## config.mk

```make
export PLATFORM = ihp-sg13g2
export DESIGN_NAME = harness_output_serializer
export DESIGN_NICKNAME = d
export VERILOG_FILES = /design/src/rtl/harness_output_serializer.sv
export SDC_FILE = /design/constraint.sdc
export NUM_CORES = 1
export LEC_CHECK = 0
export BUFFER_PORTS_ARGS = -buffer_cell sg13g2_buf_4
export CAP_MARGIN = 25
export CORE_ASPECT_RATIO = 0.5
export CORE_MARGIN = 20
export CORE_UTILIZATION = 30
export CTS_CLUSTER_SIZE = 5
export DETAILED_ROUTE_END_ITERATION = 16
export GPL_ROUTABILITY_DRIVEN = 0
export PLACE_DENSITY = 0.54
export SLEW_MARGIN = 5
export SYNTH_ARGS = -nofsm -noshare
export SYNTH_HDL_FRONTEND = slang
export SYNTH_SLANG_ARGS = --single-unit
```

## constraint.sdc

```tcl
create_clock -name clock -period 1.4 [get_ports clock]
set_input_delay 0.42 -clock clock [delete_from_list [all_inputs] [get_ports clock]]
set_output_delay 0.42 -clock clock [all_outputs]
set_load 0.005 [all_outputs]
```

## src/rtl/harness_output_serializer.sv

```systemverilog
// Parallel-to-serial output stage for the test harness: captures a WIDTH-bit word on
// wren && ready and shifts it out one bit per accepted cycle with valid/ready/last framing.
module harness_output_serializer #(
   parameter int unsigned WIDTH     = 36,
   parameter bit          MSB_FIRST = 1'b1
) (
   input  logic             clock,
   input  logic             reset_n,
   input  logic [WIDTH-1:0] in,
   input  logic             wren,
   output logic             ready,
   output logic             out,
   output logic             out_valid,
   output logic             out_last,
   input  logic             out_ready
);

   localparam int unsigned CW = (WIDTH > 1) ? $clog2(WIDTH) : 1;

   typedef enum logic {
      IDLE,
      SHIFT
   } state_t;

   state_t           state;
   logic [WIDTH-1:0] sr;
   logic [CW-1:0]    cnt;

   logic load;
   logic xfer;
   logic final_xfer;

   // A load is also accepted on the cycle the last bit leaves, so words can run back to back.
   assign ready      = (state == IDLE) | ((state == SHIFT) & out_last & out_ready);
   assign load       = wren & ready;
   assign xfer       = (state == SHIFT) & out_valid & out_ready & (cnt != '0);
   assign final_xfer = (state == SHIFT) & out_last & out_ready;

   always_ff @(posedge clock or negedge reset_n) begin
      if (!reset_n) begin
         state     <= IDLE;
         sr        <= '0;
         cnt       <= '0;
         out       <= 1'b0;
         out_valid <= 1'b0;
         out_last  <= 1'b0;
      end else if (load) begin
         state     <= SHIFT;
         sr        <= in;
         cnt       <= CW'(WIDTH - 1);
         out       <= MSB_FIRST ? in[WIDTH-1] : in[0];
         out_valid <= 1'b1;
         out_last  <= 1'b0;
      end else if (xfer) begin
         // The presented bit always sits at the leading end of sr; the next one is beside it.
         if (MSB_FIRST) begin
            sr  <= {sr[WIDTH-2:0], 1'b0};
            out <= sr[WIDTH-2];
         end else begin
            sr  <= {1'b0, sr[WIDTH-1:1]};
            out <= sr[1];
         end
         cnt      <= cnt - CW'(1);
         out_last <= (cnt == CW'(1));
      end else if (final_xfer) begin
         state     <= IDLE;
         out_valid <= 1'b0;
         out_last  <= 1'b0;
      end
   end

endmodule

```

Word-level counts from Yosys, hierarchy flattened
Index checks and enable logic that the tools add are counted.

word-level totals
  flip-flop bits (word level) = 44
  logic and storage cells = 31

operators by class
  bitwise logic cells = 7
  mux-type cells = 11
  equality and inequality tests = 2
  reduce and logical (&&, ||, !) cells = 5
  $add $sub $neg = 1

operators with widths
  operator             number
  $mux 35              2
  $mux 6               2
  $mux 1               7
  $eq 6x1->1 const B   1
  $reduce_bool 6->1    1
  $sub 6x1->6 const B  1
  $and 1x1->1          5
  $reduce_bool 2->1    2
  $reduce_bool 3->1    1
  $ne 2x2->1 const B   1
  $reduce_and 2->1     1
  $not 1->1            1
  $or 1x1->1           1

Logic depth before layout (Yosys ltp)
Gate-level depths: netlist of the first run.

  depth after elaboration = 6
  depth in mapped cells = 6
  gate-level depth less buffers = 4

Worst setup path before layout of the first run
Ideal clock, no wire load.

  kind = in2reg
  start = input out_ready
  end = register cnt[4]
  data arrival time = 1.089 ns
  stages = 5
  setup slack = 0.189 ns
  data required time = 1.278 ns
  path buffers = 1
  library setup time = 0.122 ns
  cells stage by stage = nand2_1 a21o_1 buf_8 nor4_1 mux2_1

between the ends
  word-level cells in the longest chain between the ends = 4

ends and longest elaborated chain
  item                                                RTL line  text
  from (decl)                                         15        input logic out_ready
  $and 1x1->1                                         34        assign ready = (state == IDLE) | ((state == SHIFT) & out_last & out_ready);
  $or 1x1->1                                          34
  $and 1x1->1                                         35        assign load = wren & ready;
  $mux 6 / $reduce_bool 2->1 (equally long branches)  -
  to (signal assigned)                                50        cnt <= CW'(WIDTH - 1);
  to (signal assigned)                                63        cnt <= cnt - CW'(1);
  to (decl)                                           27        logic [CW-1:0] cnt;

Parallel ways exist; a longest one is shown, timed or not.
A chain may end at the register's enable or synchronous reset.

Worst setup path after layout of the first run
  start = input out_ready
  end = output ready

between the ends
  word-level cells in the longest chain between the ends = 2

ends and longest elaborated chain
  item         RTL line  text
  $and 1x1->1  34
  $or 1x1->1   34
  to (decl)    11        output logic ready,

No other way between the ends.

==> impl_metrics.json, run 1 <==
{
  "io_pins": 44,
  "cts_tree": "built",
  "worst_pin_slew_ns": 0.244,
  "p_sw_share_pct": 21.2,
  "num_rows": 21,
  "syn_area_sq_mm": 0.00414,
  "holdPathStages": 2,
  "crit_path_end_kind": "output port",
  "internal_power_w": 0.00322,
  "clkPwrFrac_pct": 19.7,
  "grt_overflow_total": 0,
  "drt_pass1_iterations": 4,
  "drive_gt1_share_pct": 32.6,
  "ant_nets": 0,
  "hold_buffers": 0,
  "die_area_sq_mm": 0.0254,
  "clock-root-buffer": "buf_8",
  "io_buffer_count": 43,
  "cts_buffers": 9,
  "grt_max_degree": 9,
  "final_cell_mix": "buf_4, dfrbpq_1, nand2_1, inv_1, a22oi_1",
  "n_antenna_cell": 0,
  "stdcell_count": 313,
  "cap_viol_max_count": 0,
  "clockBufferDepth": 2,
  "die_w_um": 206,
  "ys_seq_area_share_pct": 52.1,
  "syn_nets": 278,
  "cts_sinks": 44,
  "r2r_end": "sr[21]$_DFFE_PN0P_",
  "fin_nets": 351,
  "min_period_ns": 1.18,
  "p_switching_w": 0.000865,
  "die_h_um": 123,
  "pwr-share-comb_pct": 17.5,
  "nWellTaps": 0,
  "worstPathArrival_ns": 0.76,
  "timing.setup.tns_ns": 0,
  "worstHoldEndpoint": "sr[5]$_DFFE_PN0P_",
  "start_util_pct": 31.5,
  "fin_crit_sh_pct": 84.4,
  "ir_worst_vdd_v": 0.00674,
  "place_inst": 300,
  "final_util_pct": 38.2,
  "cts_resized": 0,
  "final_common_cell": "buf_4",
  "clk_pin_slew_ns": 0.03,
  "skew_ns": 0.00224,
  "rsz0062_at_grt": "no",
  "post-cts-setup-buffers": 0,
  "yosysWarnings": 1,
  "min_path_type": "flop to flop",
  "area_growth_syn_to_layout_pct": 21.3,
  "drtIter0Drc": 45,
  "required_ns": 0.98,
  "drc": 0,
  "grt_pass1_wl_um": 12200,
  "synth.avg_cell_area_sq_um": 17.4,
  "synth_cells": 238,
  "power_w": 0.00408,
  "core_sq_mm": 0.0131,
  "leakagePower_nw": 532,
  "path_max_fanout": 3,
  "cts_htree_levels": 3,
  "dr_total_vias": 1770,
  "insertion_delay_ns": 0.17,
  "final-setup-viol-count": 0,
  "sequentialPowerShare_pct": 62.8,
  "drv_fanout": 0,
  "antenna_found_initial": 0,
  "slew_viol_final": 0,
  "r2r_slack_ns": 0.24,
  "crit_type": "input port to output port",
  "grt_usage_pct": 4.09,
  "hold_viol": 0,
  "r2r-start": "cnt[1]$_DFFE_PN0P_",
  "fmaxAchievable_mhz": 846,
  "start_kind": "input port",
  "outcome": "completed",
  "routed_wl_um": 7520,
  "slew_headroom_pct": 90.3,
  "min_from": "sr[5]$_DFFE_PN0P_",
  "r2r.worst_path.cells": 6,
  "viasPerCell": 5.65,
  "p_per_area_mw_per_mm2": 812,
  "grt_pass1_vias": 1937,
  "yosysUniqueCellTypes": 22,
  "ys_ff_latch": 44,
  "wire_per_inst_um": 24.0,
  "post-dp-hpwl_um": 5870
}
-- cell families (layout without fill, tap and decap cells) --
| group | Yosys count | count (layout) | synth area share, % |
|---|---|---|---|
| AND/OR/NAND/NOR | 58 | 58 | 11.2 |
| buffers and inverters | 53 | 128 | 12.1 |
| flip-flops | 44 | 44 | 52.1 |
| multiplexers | 2 | 2 | 0.877 |
| AO/OA/AOI/OAI | 81 | 81 | 23.8 |
-- worst max path at each step --
| stage | start | end | slack [ns] |
|---|---|---|---|
| 3_5_place_dp | out_ready | sr[24]$_DFFE_PN0P_ | 0.1 |
| 5_1_grt | cnt[1]$_DFFE_PN0P_ | out$_DFFE_PN0P_ | 0.12 |
| 3_3_place_gp | out_ready | sr[29]$_DFFE_PN0P_ | 0.14 |
| 2_1_floorplan | out_ready | cnt[4]$_DFFE_PN0P_ | 0.19 |
| 4_1_cts | out_ready | ready | 0.22 |
| 6_report | out_ready | ready | 0.22 |
-- cells in the mapped netlist (all sizes together) --
master | count | area share (%)
nand2b | 1 | 0.22
nand3 | 3 | 0.66
or2 | 1 | 0.22
nand4 | 1 | 0.26
a22oi | 36 | 9.4
inv | 38 | 5.0
nand2 | 42 | 7.4
dfrbpq | 44 | 52
nor2 | 4 | 0.70
and2 | 2 | 0.44
or4 | 1 | 0.35
nor3 | 1 | 0.22
buf | 15 | 7.1
o21ai | 3 | 0.66
mux2 | 2 | 0.88
a21oi | 39 | 13
nor4 | 2 | 0.79
a21o | 3 | 0.92
-- power by group through the flow --
stage	registers (W)	logic [W]	clock network, W
floorplan	0.00247	0.000517	0
global route	0.00260	0.000796	0.000877
finish	0.00256	0.000715	0.000804
global placement	0.00257	0.000695	0
CTS	0.00257	0.000723	0.000825
detailed placement	0.00258	0.000715	0
-- flip-flops by register name, indices dropped and copies added (netlist names) --
name	flops
state	1
out_last	1
sr	35
cnt	6
out	1
-- area by class of cell --
class	instances	area (sq um)
Timing Repair Buffer	77	942
Clock inverter	4	21.8
Fill cell	867	8120
Sequential cell	44	2160
Multi-Input combinational cell	141	1490
Clock buffer	9	212
Inverter	38	207
-- metal layers --
| metal | global-route usage, % | vias to the layer above | routed length, um |
|---|---|---|---|
| Metal1 | - | 989 | - |
| Metal2 | 10.8 | 772 | 4430 |
| Metal4 | 0 | 0 | 52 |
| Metal3 | 6.09 | 9 | 3030 |
| Metal5 | 0 | - | 0 |
-- through the flow --
stage | setup WS [ns] | hold WS, ns | area [sq um]
6_report | 0.218 | 0.292 | 5020
5_1_grt | 0.124 | 0.314 | 5020
3_3_place_gp | 0.139 | 0.280 | 4790
4_1_cts | 0.217 | 0.294 | 5020
3_5_place_dp | 0.0970 | 0.286 | 4790
2_1_floorplan | 0.189 | 0.267 | 4140
-- worst max-delay path, stage by stage --
cell	delay, ns
buf_4	0.07
nand2_1	0.09
nand2_1	0.08
buf_4	0.10
(Power assumes the default switching activity.)
==> run 2: changes to the inputs <==
Settings changed: PLACE_DENSITY 0.54 to 0.56.
Clock period 1.4 ns to 1.05 ns, I/O delays scaled along.
==> impl_metrics.json, run 2 (synthesized netlist as in run 1, its figures left out) <==
{
  "outcome": "completed",
  "rsz0062_at_grt": "yes",
  "metal2_length_um": 4580,
  "ir_worst_vdd_v": 0.0150,
  "wire_per_inst_um": 23.1,
  "cts_sinks": 44,
  "p_sw_share_pct": 21.5,
  "die_w_um": 206,
  "pwr-share-comb_pct": 21.8,
  "io_pins": 44,
  "area_growth_syn_to_layout_pct": 35.7,
  "grt_max_degree": 9,
  "slew_headroom_pct": 90.5,
  "skew_ns": 0.00294,
  "routed_wl_um": 7790,
  "start_util_pct": 31.5,
  "num_rows": 21,
  "insertion_delay_ns": 0.18,
  "grt_pass1_wl_um": 12500,
  "slew_viol_final": 0,
  "fin_crit_sh_pct": 98.6,
  "route.metal4.wl_um": 41,
  "slowest_stage": "dfrbpq_1",
  "crit_type": "flop to flop",
  "num-fill-cells": 801,
  "multi_input_area_sq_mm": 0.00150,
  "drive_gt1_share_pct": 35.9,
  "p_switching_w": 0.00123,
  "fin_nets": 375,
  "viasPerCell": 5.58,
  "start_kind": "flop",
  "path_cells": "nor4_2 -> buf_2 -> a21oi_2 -> buf_8 -> buf_8 -> a21oi_2 -> a22oi_1",
  "post-dp-hpwl_um": 6040,
  "n_antenna_cell": 0,
  "antenna_found_initial": 0,
  "ant_nets": 0,
  "max_stage_delay_ns": 0.18,
  "p_per_area_mw_per_mm2": 1020,
  "dr_total_vias": 1879,
  "r2r.worst_path.cells": 7,
  "nWellTaps": 0,
  "internal_power_w": 0.00450,
  "crit_path_end_kind": "flop",
  "final-setup-viol-count": 0,
  "clock-root-buffer": "buf_8",
  "largest_register": "sr",
  "worstPathArrival_ns": 1.08,
  "worst_pin_slew_ns": 0.239,
  "hold_viol": 0,
  "reg_top3": "sr (35), cnt (6)",
  "final_common_cell": "buf_4",
  "final_util_pct": 42.7,
  "holdPathStages": 2,
  "sequentialPowerShare_pct": 59.4,
  "timing.setup.tns_ns": 0,
  "drv_fanout": 0,
  "leakagePower_nw": 517,
  "drt_pass1_iterations": 4,
  "drtIter0Drc": 91,
  "clk_pin_slew_ns": 0.03,
  "die_h_um": 123,
  "clockBufferDepth": 2,
  "final_cell_mix": "buf_4, inv_1, dfrbpq_1",
  "largest_register_ffs": 35,
  "die_area_sq_mm": 0.0254,
  "cts_htree_levels": 3,
  "io_buffer_count": 43,
  "min_path_type": "flop to flop",
  "metal3_length_um": 3160,
  "drc": 0,
  "cts_tree": "built",
  "fmaxAchievable_mhz": 966,
  "cts_buffers": 9,
  "grt_overflow_total": 0,
  "hold_slack_ns": 0.295,
  "cap_viol_max_count": 0,
  "regArea_sq_mm": 0.00216,
  "path_max_fanout": 7,
  "grt_pass1_vias": 2051,
  "grt_usage_pct": 4.28,
  "min_period_ns": 1.03,
  "required_ns": 1.10,
  "core_sq_mm": 0.0131,
  "clkPwrFrac_pct": 18.9,
  "hold_buffers": 0
}
## run 2: cell count changes in the layout (fill, tap and decap cells not counted), moves of 2 or more
cell / previous run / this run
dfrbpq_2: 0 / 2
nand2_2: 0 / 2
buf_16: 0 / 6
nand2_1: 42 / 40
buf_8: 11 / 22
dfrbpq_1: 44 / 42
buf_1: 17 / 27
buf_2: 13 / 10
## run 2: final timing paths
kind	from	end	slack, ns
min reg2reg	sr[5]$_DFFE_PN0P_	sr[5]$_DFFE_PN0P_	0.29
min	sr[5]$_DFFE_PN0P_	sr[5]$_DFFE_PN0P_	0.29
max in group asynchronous	reset_n	out_last$_DFFE_PN0P_	0.28
max	cnt[2]$_DFFE_PN0P_	sr[4]$_DFFE_PN0P_	0.02
max reg2reg	cnt[2]$_DFFE_PN0P_	sr[4]$_DFFE_PN0P_	0.02
min in group asynchronous	reset_n	sr[21]$_DFFE_PN0P_	0.36
## run 2: layout make-up
type	count	area share [%]
sequential	44	38.4
inverter	38	3.68
clock inverter	4	0.388
timing repair buffer	101	27.0
multi-input combinational	141	26.7
clock buffer	9	3.78
## run 2: power groups by stage
stage	Combinational (W)	Sequential, W	Clock, W
final	0.00125	0.00340	0.00108
after global routing	0.00138	0.00345	0.00117
after CTS	0.00118	0.00340	0.00111
after detailed placement	0.00116	0.00342	0
after global placement	0.00111	0.00340	0
after floorplan	0.000689	0.00330	0
## run 2: timing repair
action / in CTS / in global routing
setup buffers: 2 / 4
gates cloned: 0 / 0
setup endpoints to repair: 30 / 37
pin swaps: 2 / 36
gates resized for setup: 2 / 13
## run 2: critical path, delay by kind of cell, from the launching register on
family	cells	cell delay [ns]
flip-flops	1	0.18
AO/OA/AOI/OAI	3	0.24
AND/OR/NAND/NOR	1	0.17
buffers and inverters	3	0.32
## run 2: per-layer routing
| metal | part of all wire (%) | vias to the layer above | global-route usage (%) |
|---|---|---|---|
| Metal5 | 0 | - | 0 |
| Metal4 | 0.53 | 0 | 0 |
| Metal3 | 41 | 14 | 6.49 |
| Metal2 | 59 | 826 | 11.2 |
| Metal1 | - | 1039 | - |
## run 2: through the flow
stage	std cells	instance area (sq um)	setup WS [ns]	power (W)
after floorplan	238	4140	-0.0340	0.00399
after global placement	317	5220	-0.0296	0.00451
after detailed placement	318	5230	-0.0592	0.00458
after CTS	333	5490	0.000936	0.00569
after global routing	337	5620	-0.0521	0.00600
final	337	5620	0.0151	0.00573
==> run 3: changes to the inputs <==
--- a/config.mk
+++ b/config.mk
@@ -6,13 +6,14 @@
 export NUM_CORES = 1
 export LEC_CHECK = 0
+export ABC_AREA = 1
 export BUFFER_PORTS_ARGS = -buffer_cell sg13g2_buf_4
 export CAP_MARGIN = 25
 export CORE_ASPECT_RATIO = 0.5
 export CORE_MARGIN = 20
-export CORE_UTILIZATION = 30
+export CORE_UTILIZATION = 45
 export CTS_CLUSTER_SIZE = 5
 export DETAILED_ROUTE_END_ITERATION = 16
 export GPL_ROUTABILITY_DRIVEN = 0
-export PLACE_DENSITY = 0.56
+export PLACE_DENSITY = 0.76
 export SLEW_MARGIN = 5
 export SYNTH_ARGS = -nofsm -noshare
==> constraint.sdc (replaced) <==
create_clock -name clock -period 1.05 [get_ports clock]
set_input_delay 0.2625 -clock clock [delete_from_list [all_inputs] [get_ports clock]]
set_output_delay 0.2625 -clock clock [all_outputs]
set_load 0.005 [all_outputs]
==> impl_metrics.json, run 3 <==
{
  "cts_sinks": 44,
  "cts_htree_levels": 3,
  "slew_viol_final": 0,
  "insertion_delay_ns": 0.17,
  "viasPerCell": 6.04,
  "num-fill-cells": 354,
  "io_pins": 44,
  "grt_pass1_wl_um": 15000,
  "dpl_cell_area_sq_mm": 0.00552,
  "cts_buffers": 9,
  "crit_path_end_kind": "flop",
  "worst_pin_slew_ns": 0.232,
  "start_util_pct": 49.3,
  "synth.avg_cell_area_sq_um": 13.2,
  "final_common_cell": "nand2_1",
  "syn_area_sq_mm": 0.00444,
  "antenna_found_initial": 0,
  "required_ns": 1.10,
  "skew_ns": 0.00379,
  "n_antenna_cell": 0,
  "ir_worst_vdd_v": 0.00689,
  "drtIter0Drc": 223,
  "holdPathStages": 3,
  "yosysWarnings": 1,
  "regArea_sq_mm": 0.00216,
  "outcome": "finished with violations",
  "dr_total_vias": 2681,
  "leakagePower_nw": 228,
  "die_h_um": 110,
  "grt_overflow_total": 0,
  "endpoint": "sr[28]$_DFFE_PN0P_",
  "start_kind": "flop",
  "final_area_sq_mm": 0.00653,
  "routed_wl_um": 11100,
  "p_sw_share_pct": 14.0,
  "final-setup-viol-count": 6,
  "clockBufferDepth": 2,
  "clk_pin_slew_ns": 0.03,
  "multi_input_area_sq_mm": 0.00203,
  "drv_fanout": 0,
  "synth_area_leaders": "dfrbpq_1, nand2_1, nand3_1, o21ai_1, inv_1",
  "reg_top3": "sr (35), cnt (6)",
  "drt_pass1_iterations": 4,
  "syn_nets": 375,
  "fmaxAchievable_mhz": 924,
  "hold_viol": 0,
  "core_sq_mm": 0.00901,
  "internal_power_w": 0.00298,
  "place_inst": 418,
  "grt_max_degree": 9,
  "yosys.area.top_type": "dfrbpq_1",
  "r2r-start": "out_last$_DFFE_PN0P_",
  "cts_tree": "built",
  "nWellTaps": 0,
  "final_cell_mix": "nand2_1, nand3_1, inv_1",
  "p_switching_w": 0.000487,
  "min_period_ns": 1.08,
  "netlist_top_cells_count": "nand2_1, nand3_1, dfrbpq_1",
  "fin_nets": 482,
  "wire_per_inst_um": 24.9,
  "fin_crit_sh_pct": 103,
  "stdcell_count": 444,
  "die_area_sq_mm": 0.0199,
  "crit_type": "flop to flop",
  "r2r_end": "sr[28]$_DFFE_PN0P_",
  "drive_gt1_share_pct": 33.3,
  "synth_ff_type": "dfrbpq_1",
  "synth_top_area_share_pct": 48.6,
  "ant_nets": 0,
  "drc": 0,
  "p_per_area_mw_per_mm2": 531,
  "clkPwrFrac_pct": 31.3,
  "r2r_slack_ns": -0.03,
  "largest_register_ffs": 35,
  "io_buffer_count": 43,
  "num_rows": 17,
  "final.setup.worst_slack_ns": -0.0323,
  "ys_seq_area_share_pct": 48.6,
  "grt_usage_pct": 6.33,
  "timing.setup.tns_ns": -0.0824,
  "pwr-share-comb_pct": 3.5,
  "ys_ff_latch": 44,
  "post-dp-hpwl_um": 6910,
  "yosysMostFrequentCell": "nand2_1",
  "violations": "negative setup slack",
  "worstPathArrival_ns": 1.13,
  "clock-root-buffer": "buf_8",
  "sequentialPowerShare_pct": 65.2,
  "post-place-ws_ns": -0.451,
  "grt_pass1_vias": 2518,
  "cap_viol_max_count": 0,
  "slew_headroom_pct": 90.7,
  "r2r.worst_path.cells": 10,
  "rsz0062_at_grt": "yes",
  "min_path_type": "input port to flop",
  "crit_start": "out_last$_DFFE_PN0P_",
  "path_max_fanout": 8,
  "largest_register": "sr",
  "area_growth_syn_to_layout_pct": 47.1,
  "yosysUniqueCellTypes": 19,
  "hold_slack_ns": 0.263,
  "synth_cells": 335,
  "die_w_um": 180
}
-- run 3: cell types whose count changed after synthesis, moves of 4 or more --
cell     before  now
nand2_1      42  121
nand3_1       3   48
a22oi_1      36    0
o21ai_1       3   36
a21oi_2      32    0
buf_8        11    0
buf_2         2    9
buf_1         2    7
inv_1        38   43
a21oi_1       7    3
buf_4         0    4
-- run 3: worst min path at each step --
stage	start	end	slack (ns)
floorplan	sr[0]$_DFFE_PN0P_	sr[0]$_DFFE_PN0P_	0.27
global placement	sr[0]$_DFFE_PN0P_	sr[0]$_DFFE_PN0P_	0.28
detailed placement	sr[13]$_DFFE_PN0P_	sr[13]$_DFFE_PN0P_	0.29
CTS	in[0]	sr[0]$_DFFE_PN0P_	0.26
global route	in[0]	sr[0]$_DFFE_PN0P_	0.25
finish	in[0]	sr[0]$_DFFE_PN0P_	0.26
-- run 3: cells by family after synthesis --
family	after synthesis	share of synthesized area [%]
compound gates	39	7.97
xor+xnor	1	0.327
buf+inv	64	9.73
flops	44	48.6
simple gates	187	33.4
-- run 3: repair_timing --
action                     CTS  global route
setup buffers                6             9
pin swaps                    5            12
gates resized for setup     27            82
hold buffers                 0             0
setup endpoints to repair   42            43
-- run 3: layer usage --
| metal | global-route usage, % | share of wire [%] | wire, um | up-vias |
|---|---|---|---|---|
| Metal5 | 0 | 0 | 0 | - |
| Metal2 | 17.1 | 54 | 5970 | 1236 |
| Metal4 | 0.298 | 7.9 | 872 | 0 |
| Metal1 | - | - | - | 1313 |
| Metal3 | 9.05 | 38 | 4230 | 132 |
-- run 3: final cells by class --
type	count	share of cell area (%)
Clock buffer	9	3.25
Timing Repair Buffer	116	28.5
Sequential cell	44	33.1
Inverter	44	3.78
Multi-Input combinational cell	227	31.1
Clock inverter	4	0.334
-- run 3: power groups by stage --
stage | Clock, W | Sequential (W) | Combinational (W)
final | 0.00109 | 0.00226 | 0.000122
after global routing | 0.00117 | 0.00226 | 0.000130
after CTS | 0.00110 | 0.00226 | 0.000120
after detailed placement | 0 | 0.00228 | 0.000119
after global placement | 0 | 0.00228 | 0.000116
after floorplan | 0 | 0.00228 | 0.00000494
-- run 3: critical path: stages, from the launching register on --
cell and delay (ns):
dfrbpq_1 0.19, a21oi_2 0.07, nor2b_2 0.10, buf_16 0.10
buf_16 0.07, buf_8 0.07, buf_8 0.08, nand2_1 0.06
o21ai_1 0.07, nand2_1 0.09, nand2_1 0.05
-- run 3: stage by stage --
| stage | total power, W | utilization (%) |
|---|---|---|
| floorplan | 0.00229 | - |
| global placement | 0.00240 | 61.1 |
| detailed placement | 0.00240 | 61.3 |
| CTS | 0.00348 | 65.9 |
| global route | 0.00356 | 72.5 |
| finish | 0.00347 | 72.5 |
